==> config.mk <==
export PLATFORM = ihp-sg13g2
export DESIGN_NAME = uart_rx_param
export DESIGN_NICKNAME = d
export VERILOG_FILES = /design/src/rtl/uart_pkg.sv /design/src/rtl/uart_sync2.sv /design/src/rtl/uart_rx_param.sv
export SDC_FILE = /design/constraint.sdc
export NUM_CORES = 1
export LEC_CHECK = 0
export BUFFER_PORTS_ARGS = -buffer_cell sg13g2_buf_2
export CAP_MARGIN = 20
export CORE_ASPECT_RATIO = 0.7
export CORE_UTILIZATION = 25
export CTS_CLUSTER_SIZE = 5
export DETAILED_ROUTE_END_ITERATION = 12
export SYNTH_ARGS = -nofsm -noshare
export SYNTH_HDL_FRONTEND = slang
export SYNTH_SLANG_ARGS = --single-unit
==> constraint.sdc <==
create_clock -name clk -period 1.1 [get_ports clk]
set_input_delay 0.055 -clock clk [delete_from_list [all_inputs] [get_ports clk]]
set_output_delay 0.055 -clock clk [all_outputs]
set_load 0.02 [all_outputs]
==> src/rtl/uart_pkg.sv <==
// Shared UART definitions: receiver/transmitter FSM states and the parity helper.
package uart_pkg;

  typedef enum logic [2:0] {
    IDLE,
    START,
    DATA,
    PARITY,
    STOP
  } uart_state_e;

  // Widest supported data word; narrower words are zero-extended before use.
  localparam int unsigned MaxDataBits = 9;

  // True when data plus received parity bit do not match the selected parity sense.
  function automatic logic parity_mismatch(input logic [MaxDataBits-1:0] data,
                                           input logic                   par_bit,
                                           input logic                   odd);
    return ((^data) ^ par_bit) != odd;
  endfunction

endpackage

==> src/rtl/uart_sync2.sv <==
// Two-flop synchroniser for the asynchronous rx pad; idles (and resets) high.
module uart_sync2 (
  input  logic clk,
  input  logic areset_n,
  input  logic i_d,
  output logic o_q
);

  logic r_meta;
  logic r_sync;

  // Two back-to-back flops; reset to the line's idle level so reset never looks like a start bit.
  always_ff @(posedge clk or negedge areset_n) begin
    if (!areset_n) begin
      r_meta <= 1'b1;
      r_sync <= 1'b1;
    end else begin
      r_meta <= i_d;
      r_sync <= r_meta;
    end
  end

  assign o_q = r_sync;

endmodule

==> src/rtl/uart_rx_param.sv <==
// Oversampled UART receiver with configurable frame format and a valid/ready holding register.
module uart_rx_param
  import uart_pkg::*;
#(
  parameter int unsigned DATA_BITS  = 8,
  parameter int unsigned OVERSAMPLE = 16,
  parameter int unsigned PARITY_EN  = 0,
  parameter int unsigned PARITY_ODD = 0,
  parameter int unsigned STOP_BITS  = 1
) (
  input  logic                 clk,
  input  logic                 areset_n,
  input  logic                 baud_tick,
  input  logic                 rx,
  output logic [DATA_BITS-1:0] out_data,
  output logic                 out_valid,
  input  logic                 out_ready,
  output logic                 parity_err,
  output logic                 frame_err,
  output logic                 overrun,
  output logic                 busy
);

  localparam int unsigned TickW = $clog2(OVERSAMPLE);
  localparam logic [TickW-1:0] HalfLast = TickW'(OVERSAMPLE / 2 - 1);
  localparam logic [TickW-1:0] BitLast  = TickW'(OVERSAMPLE - 1);
  localparam logic [3:0] DataLast = 4'(DATA_BITS - 1);
  localparam logic [3:0] StopLast = 4'(STOP_BITS - 1);

  logic                 w_rxs;
  logic                 w_bit_end;
  uart_state_e          r_state;
  logic [TickW-1:0]     r_tick_cnt;
  logic [3:0]           r_bit_cnt;
  logic [DATA_BITS-1:0] r_shift;
  logic                 r_perr;
  logic                 r_ferr;
  logic                 r_armed;
  logic                 r_done;

  uart_sync2 u_sync (
    .clk      (clk),
    .areset_n (areset_n),
    .i_d      (rx),
    .o_q      (w_rxs)
  );

  // Mid-bit sample point for data, parity and stop bits.
  assign w_bit_end = baud_tick && (r_tick_cnt == BitLast);
  assign busy      = (r_state != IDLE);

  // Frame FSM: bit timing, deserialisation and per-frame error capture.
  always_ff @(posedge clk or negedge areset_n) begin
    if (!areset_n) begin
      r_state    <= IDLE;
      r_tick_cnt <= '0;
      r_bit_cnt  <= '0;
      r_shift    <= '0;
      r_perr     <= 1'b0;
      r_ferr     <= 1'b0;
      r_armed    <= 1'b0;
      r_done     <= 1'b0;
    end else begin
      r_done <= 1'b0;
      unique case (r_state)
        IDLE: begin
          r_tick_cnt <= '0;
          // A low line only starts a frame once it has been seen high (break re-arm).
          if (w_rxs) begin
            r_armed <= 1'b1;
          end else if (r_armed) begin
            r_state   <= START;
            r_bit_cnt <= '0;
            r_perr    <= 1'b0;
            r_ferr    <= 1'b0;
          end
        end
        START: begin
          if (baud_tick) begin
            if (r_tick_cnt == HalfLast) begin
              r_tick_cnt <= '0;
              r_state    <= w_rxs ? IDLE : DATA;
            end else begin
              r_tick_cnt <= r_tick_cnt + 1'b1;
            end
          end
        end
        DATA: begin
          if (w_bit_end) begin
            r_tick_cnt <= '0;
            r_shift    <= {w_rxs, r_shift[DATA_BITS-1:1]};
            if (r_bit_cnt == DataLast) begin
              r_bit_cnt <= '0;
              r_state   <= (PARITY_EN != 0) ? PARITY : STOP;
            end else begin
              r_bit_cnt <= r_bit_cnt + 1'b1;
            end
          end else if (baud_tick) begin
            r_tick_cnt <= r_tick_cnt + 1'b1;
          end
        end
        PARITY: begin
          if (w_bit_end) begin
            r_tick_cnt <= '0;
            r_perr     <= parity_mismatch(MaxDataBits'(r_shift), w_rxs, PARITY_ODD != 0);
            r_state    <= STOP;
          end else if (baud_tick) begin
            r_tick_cnt <= r_tick_cnt + 1'b1;
          end
        end
        STOP: begin
          if (w_bit_end) begin
            r_tick_cnt <= '0;
            if (!w_rxs) r_ferr <= 1'b1;
            if (r_bit_cnt == StopLast) begin
              r_bit_cnt <= '0;
              r_state   <= IDLE;
              r_done    <= 1'b1;
              // A low final stop sample (break) must see the line go high before re-arming.
              r_armed   <= w_rxs;
            end else begin
              r_bit_cnt <= r_bit_cnt + 1'b1;
            end
          end else if (baud_tick) begin
            r_tick_cnt <= r_tick_cnt + 1'b1;
          end
        end
        default: r_state <= IDLE;
      endcase
    end
  end

  // Holding register: load on completion if free (or freed this clk), else flag overrun.
  always_ff @(posedge clk or negedge areset_n) begin
    if (!areset_n) begin
      out_data   <= '0;
      out_valid  <= 1'b0;
      parity_err <= 1'b0;
      frame_err  <= 1'b0;
      overrun    <= 1'b0;
    end else begin
      overrun <= 1'b0;
      if (r_done && (!out_valid || out_ready)) begin
        out_data   <= r_shift;
        parity_err <= r_perr;
        frame_err  <= r_ferr;
        out_valid  <= 1'b1;
      end else begin
        if (out_valid && out_ready) out_valid <= 1'b0;
        if (r_done) overrun <= 1'b1;
      end
    end
  end

endmodule

==> results of run 1 <==
layout make-up:
class	instances	area [um2]	share of cell area
flip-flops and latches	37	1820	0.4874
multi-input cells	114	1292	0.3460
repair buffers	47	401.0	0.1074
clock buffers	13	159.7	0.04276
inverters	8	45.36	0.01215
clock inverters	3	16.33	0.004373
stage by stage:
stage / total power [uW] / cells / instance area, um2
finish: 3172 / 222 / 3734
global route: 3306 / 222 / 3734
CTS: 3147 / 216 / 3671
detailed placement: 2471 / 199 / 3476
global placement: 2458 / 199 / 3476
floorplan: 2323 / 167 / 3226
power breakdown:
part	internal (uW)	switching [uW]
sequential	1960	69.4
combinational	193	281
clock	348	323
worst reg2reg max path, stage by stage (launching register included):
cell      delay, ns
dfrbpq_2       0.19
and4_2         0.22
nand2_2        0.08
nor4_2         0.16
buf_8          0.14
mux2_1         0.16
timing repair:
action / CTS / global route
pin swaps: 0 / 3
setup buffers: 0 / 6
hold endpoints to repair: 1 / 0
resized for setup: 1 / 6
hold buffers: 1 / 0
endpoints found under the setup margin: 7 / 16
flip-flops by register name, summed over array words and instances (netlist names), 3 cells and up:
register	cells
out_data	8
r_bit_cnt	4
r_shift	8
r_state	3
r_tick_cnt	4
cell usage in the layout (no fill, tap or decap):
master         instances
a21o_2                 1
and2_1                 3
a22oi_1                4
or4_1                  2
o21ai_1               12
and4_2                 1
nand3b_1               1
nor2b_1                1
nor3_1                 3
nand3_1                4
buf_1                 30
inv_1                 10
nand4_1                3
or2_1                  4
dfrbpq_2               4
nand2b_1               5
nor4_2                 2
xor2_1                 3
dlygate4sd3_1          1
mux2_1                18
xnor2_1                7
inv_2                  1
buf_8                  1
buf_2                 19
nor2_1                14
a21oi_1               11
a21o_1                 1
nand2_2                1
a221oi_1               2
nor4_1                 1
nand2_1               10
buf_4                  9
dfrbpq_1              33
how the worst max path moves through the flow:
stage                               to  cells after the start
after CTS                   r_shift[6]                      5
after global routing        r_shift[6]                      5
after global placement    r_bit_cnt[3]                      6
after floorplan             r_shift[0]                      5
after detailed placement    r_shift[1]                      5
final                       r_shift[6]                      5
layer usage:
layer   vias up  GRT usage  routed length (um)
Metal5        -          0                   5
Metal4        2          0                  73
Metal1      717          -                   -
Metal3       28    0.06810                2882
Metal2      612    0.07623                2601
cell families (layout without fill, tap and decap cells):
family / count (synthesis) / in the layout
AO/OA/AOI/OAI: 31 / 31
AND/OR/NAND/NOR: 55 / 55
multiplexers: 18 / 18
XOR/XNOR: 10 / 10
buffers and inverters: 16 / 71
flip-flops: 37 / 37
==> metrics.yaml, run 1 <==
nNetsFinal: 222
cts_buffer_depth: 2
critPathRequiredTime_ns: 1.22
cp_slowest_stage_delay_ns: 0.22
hold_class: "input port to flop"
netlist_instances: 167
r2r_end: "r_shift[6]"
final-hold-violation-count: 0
cts_sinks: 37
setup_viol_count_final: 0
nFillCells: 808
drtPass1Iterations: 4
ios: 18
hold_depth: 3
hpwl_mm: 4.082
fmax_mhz: 934.7
drt_iter0_markers: 94
rows: 24
syn_nets: 172
synth_comb_area_leader: "simple AND/OR/NAND/NOR gates"
cts_root_buffer: "buf_4"
clkTransAtPathRegs_ns: 0.04
yosys_most_used_dff: "dfrbpq_1"
synth_top_cell_by_area: "dfrbpq_1"
grt_first_pass_wirelength_mm: 8.762
cp_num_buf_inv: 1
grt_usage: 0.03603
yosys.area_share.simple: 0.1548
rsz0062_at_grt: "true"
port_buffers: 17
antenna_cells: 0
min_to: "overrun"
status: "finished, final reports clean"
tritoncts: "done"
vias: 1359
synthMuxAreaShare: 0.1013
fin_tns_setup_ns: 0
synth-xor-area-share: 0.04502
hp-start: "out_ready"
cp_top_family: "simple AND/OR/NAND/NOR gates"
synth_compound_area_frac: 0.09506
die_y_um: 130.0
hold_slack_ns: 0.02374
synthDistinctLibCells: 27
avgViaCountPerCell: 6.122
cts-buffers-inserted: 9
critPathKind: "flop to flop"
slew_viol_final: 0
insertion_delay_ns: 0.24
finalWirelength_mm: 5.562
synth.area.top_cells: "dfrbpq_1 (56%), mux2_1 (10%), o21ai_1 (3.4%), nor2_1 (3.2%), xnor2_1 (3.2%)"
syn_area_per_cell_um2: 19.31
start_util: 0.2626
period_needed_ns: 1.070
critPathSlowestCell: "and4_2"
peakVddDrop_mv: 8.936
slew_headroom: 0.9141
synth-seq-area-share: 0.5622
grt_max_degree: 9
syn2layout_area_growth_pct: 15.81
overflow: 0
drv_fanout: 0
p_per_area_nw_per_um2: 849.5
drv_cap: 0
die_x_um: 170.7
ff2ff_setup_slack_ns: 0.03
finalClockSkew_ns: 0.006588
critPathArrivalTime_ns: 1.19
cp_cell_sequence: "and4_2, nand2_2, nor4_2, buf_8, mux2_1"
ys_warn_count: 1
r2r_cells: 5
final_core_util: 0.3041
gp_congestion: 0.4620
worstReg2RegStart: "r_tick_cnt[2]"
grt_antenna_before_repair: 0
ant_nets: 0
first_global_vias: 1377
cp-start-kind: "flop"
core_um2: 12280
p_leak_uw: 0.5510
ys_seq_elements: 37
setup_slack_ns: 0.03009
yosysMostFrequentCell: "dfrbpq_1"
yosysTopAreaCellShare: 0.5622
yosys-top-cells-count: "dfrbpq_1 (37), mux2_1 (18), nor2_1 (14)"
critPathMaxFanout: 8
worst_pin_slew_ns: 0.2154
startpoint: "r_tick_cnt[2]"
syn_area_um2: 3224
layout-drive-gt1-share: 0.1757
cts_max_level: 3
drc: 0
end_kind: "flop"
num_tap_cells: 0
fin_crit_sh: 0.9726
place_ws_ns: -0.001165
die_area_um2: 22200
wl_per_cell_um: 25.05
Note: power is estimated with default switching activity, not from simulation.
==> inputs of run 2 (changes only) <==
Settings changed: CORE_UTILIZATION 25 to 30, RECOVER_POWER set to 25.
==> metrics.yaml, run 2 (synthesis gave the netlist of run 1 again) <==
status: "finished, final reports clean"
insertion_delay_ns: 0.23
seqCellArea_um2: 1820
gp_congestion: 0.4720
drv_fanout: 0
final_common_cell: "dfrbpq_1"
fin_crit_sh: 0.9496
fmax_mhz: 957.3
cts_max_level: 3
syn2layout_area_growth_pct: 15.25
wl_per_cell_um: 24.05
drtPass1Iterations: 4
place_ws_ns: -0.003336
die_y_um: 121.7
worst_pin_slew_ns: 0.2331
critPathArrivalTime_ns: 1.16
cts-buffers-inserted: 9
num_tap_cells: 0
critPathMaxFanout: 8
peakVddDrop_mv: 17.04
critPathKind: "flop to flop"
antenna_cells: 0
drc: 0
hold_class: "input port to flop"
tritoncts: "done"
setup_slack_ns: 0.05540
rows: 22
cp-start-kind: "flop"
end_kind: "flop"
grt_antenna_before_repair: 0
hpwl_mm: 3.922
overflow: 0
start_util: 0.3143
hp-start: "out_ready"
grt_first_pass_wirelength_mm: 8.668
design_area_um2: 3716
slew_headroom: 0.9070
die_area_um2: 19340
ios: 18
p_per_area_nw_per_um2: 850.7
finalWirelength_mm: 5.316
cts_sinks: 37
dpl_cell_area_um2: 3484
worstReg2RegStart: "r_tick_cnt[2]"
final-hold-violation-count: 0
biggestRegsByFlops: "out_data (8), r_shift (8)"
clkTransAtPathRegs_ns: 0.04
startpoint: "r_tick_cnt[2]"
critPathRequiredTime_ns: 1.21
port_buffers: 17
avgViaCountPerCell: 5.842
wl_metal4_um: 80
mostFrequentLayoutCells: "dfrbpq_1 (33), buf_1 (28), buf_2 (20)"
slew_viol_final: 0
setup_viol_count_final: 0
wl_metal3_mm: 2.645
nNetsFinal: 221
p_leak_uw: 0.4234
core_um2: 10260
finalClockSkew_ns: 0.01005
die_x_um: 158.9
ant_nets: 0
first_global_vias: 1389
metal2Wirelength_mm: 2.589
grt_usage: 0.04119
vias: 1291
cts_buffer_depth: 2
layout-drive-gt1-share: 0.1719
period_needed_ns: 1.045
grt_max_degree: 9
drt_iter0_markers: 98
multiInputGateArea_um2: 1281
nFillCells: 665
drv_cap: 0
cts_root_buffer: "buf_4"
-- run 2: final timing paths --
check / endpoint / slack (ns) / cells after the start
min reg2reg: u_sync.o_q / 0.19 / 0
min: overrun / 0.04 / 3
max: r_shift[3] / 0.06 / 5
min in group asynchronous: r_shift[7] / 0.12 / 1
max in group asynchronous: r_shift[6] / 0.68 / 2
max reg2reg: r_shift[3] / 0.06 / 5
-- run 2: power by group --
part	internal (uW)	switching [uW]
clock network	349	327
registers	1950	69.2
logic	193	270
-- run 2: area by class of cell --
class | count | area share
flip-flops and latches | 37 | 0.4897
multi-input cells | 114 | 0.3447
repair buffers | 46 | 0.1064
clock buffers | 13 | 0.04297
inverters | 8 | 0.01172
clock inverters | 3 | 0.004395
-- run 2: routing by layer --
metal,track usage,part of all wire,vias to the layer above
Metal5,0,0,-
Metal4,0,0.015,0
Metal3,0.07178,0.50,21
Metal2,0.09652,0.49,553
Metal1,-,-,717
-- run 2: timing repair --
action	in CTS	in global routing
gates resized for setup	0	7
setup buffers	0	4
hold buffers	1	0
endpoints found under the hold margin	1	0
setup endpoints to repair	0	14
-- run 2: critical path: stages, from the launching register on --
cell and delay, ns:
dfrbpq_1 0.19, and4_2 0.23, nand2_2 0.08, nor4_2 0.15
buf_8 0.14, mux2_1 0.15
-- run 2: per-stage QoR --
step	total power [uW]	TNS (ns)	hold slack, ns	std cells	utilization
6_report	3161	0	0.03604	221	0.3622
5_1_grt	3310	-0.04301	0.01899	221	0.3622
4_1_cts	3147	0	0.02719	217	0.3583
3_5_place_dp	2473	-0.003336	0.1656	200	0.3396
3_3_place_gp	2463	0	0.1633	200	0.3396
2_1_floorplan	2323	-0.5559	0.1058	167	-
==> inputs of run 3 (changes only) <==
Settings changed: GPL_TIMING_DRIVEN set to 0, REMOVE_ABC_BUFFERS set to 1.
==> metrics.yaml, run 3 (synthesis gave the netlist of run 1 again) <==
status: "finished, final reports clean"
place_ws_ns: -0.2048
metal3_usage: 0.07373
hold_class: "input port to flop"
period_needed_ns: 1.089
final-hold-violation-count: 0
die_area_um2: 19340
cts_sinks: 37
critPathArrivalTime_ns: 1.19
overflow: 0
grt_antenna_before_repair: 0
first_global_vias: 1416
setup_viol_count_final: 0
nFillCells: 653
drc: 0
rows: 22
globalRoutemetal2Util: 0.08955
seqCellArea_um2: 1818
nNetsFinal: 223
vias: 1336
grt_usage: 0.04031
peakVddDrop_mv: 7.854
p_leak_uw: 0.4243
cts_buffer_depth: 2
drv_fanout: 0
drtPass1Iterations: 4
port_buffers: 17
tritoncts: "done"
multiInputGateArea_um2: 1312
ant_nets: 0
cp-start-kind: "flop"
hpwl_mm: 3.698
wl_per_cell_um: 23.92
antenna_cells: 0
insertion_delay_ns: 0.23
fmax_mhz: 918.0
biggestRegsByFlops: "out_data (8), r_shift (8)"
drt_iter0_markers: 108
busiest_layer: "Metal2"
hold_slack_ns: 0.03139
end_kind: "flop"
ios: 18
slew_viol_final: 0
cts-buffers-inserted: 9
gp_congestion: 0.4682
finalClockSkew_ns: 0.005413
gr-usage-metal4: 0
drv_cap: 0
critPathKind: "flop to flop"
mostFrequentLayoutCells: "dfrbpq_1 (34), buf_1 (24), buf_2 (20)"
layout-drive-gt1-share: 0.2055
num_tap_cells: 0
fin_tns_setup_ns: 0
worst_pin_slew_ns: 0.2482
slew_headroom: 0.9010
setup_slack_ns: 0.01071
final_common_cell: "dfrbpq_1"
die_y_um: 121.7
finalWirelength_mm: 5.238
critPathRequiredTime_ns: 1.20
rsz0062_at_grt: "true"
clkTransAtPathRegs_ns: 0.04
finalPower_uw: 3126
grt_max_degree: 9
syn2layout_area_growth_pct: 16.49
p_per_area_nw_per_um2: 832.2
grt_first_pass_wirelength_mm: 8.575
avgViaCountPerCell: 6.100
cts_max_level: 3
cts_root_buffer: "buf_4"
die_x_um: 158.9
fin_crit_sh: 0.9903
core_um2: 10260
critPathMaxFanout: 5
start_util: 0.3143
==> run 3: final cells by class <==
cell class                      count  area share
Timing Repair Buffer               48      0.1155
Clock inverter                      3    0.004348
Clock buffer                        9     0.03478
Multi-Input combinational cell    114      0.3493
Sequential cell                    37      0.4841
Inverter                            8     0.01208
==> run 3: routing by layer <==
metal   vias to the layer above  part of all wire  wire (um)
Metal4                        0            0.0071         37
Metal3                       11              0.52       2734
Metal5                        -                 0          0
Metal2                      608              0.47       2466
Metal1                      717                 -          -
==> run 3: final timing paths <==
path	startpoint	end	slack, ns	depth (start not counted)
max	r_tick_cnt[2]	r_armed	0.01	6
min	out_ready	overrun	0.03	3
max reg2reg	r_tick_cnt[2]	r_armed	0.01	6
min reg2reg	u_sync.r_meta	u_sync.o_q	0.20	0
max in group asynchronous	areset_n	out_data[6]	0.39	4
min in group asynchronous	areset_n	r_shift[0]	0.21	2
==> run 3: repair_timing <==
item	in CTS	in global routing
setup buffers	8	7
cloned	0	0
hold buffers	1	0
endpoints found under the hold margin	1	0
pin swaps	4	4
gates resized for setup	10	12
endpoints found under the setup margin	13	15
==> run 3: worst max-delay path, cell delays in order, from the launching register on <==
cell	delay, ns
dfrbpq_2	0.19
and4_2	0.23
nand2_2	0.08
buf_1	0.13
nor2_1	0.09
mux2_1	0.17
a22oi_1	0.07
==> run 3: power by group <==
group,total [uW],switching (uW),internal [uW]
Combinational,511,307,204
Sequential,1990,38.9,1950
Clock,623,315,308
Total,3130,661,2460
==> run 3: stage by stage <==
stage,cell area (um2),instances,utilization
after floorplan,3133,159,-
final,3756,219,0.3661
after detailed placement,3404,192,0.3318
after global routing,3756,219,0.3661
after CTS,3652,213,0.3560
after global placement,3288,176,0.3205
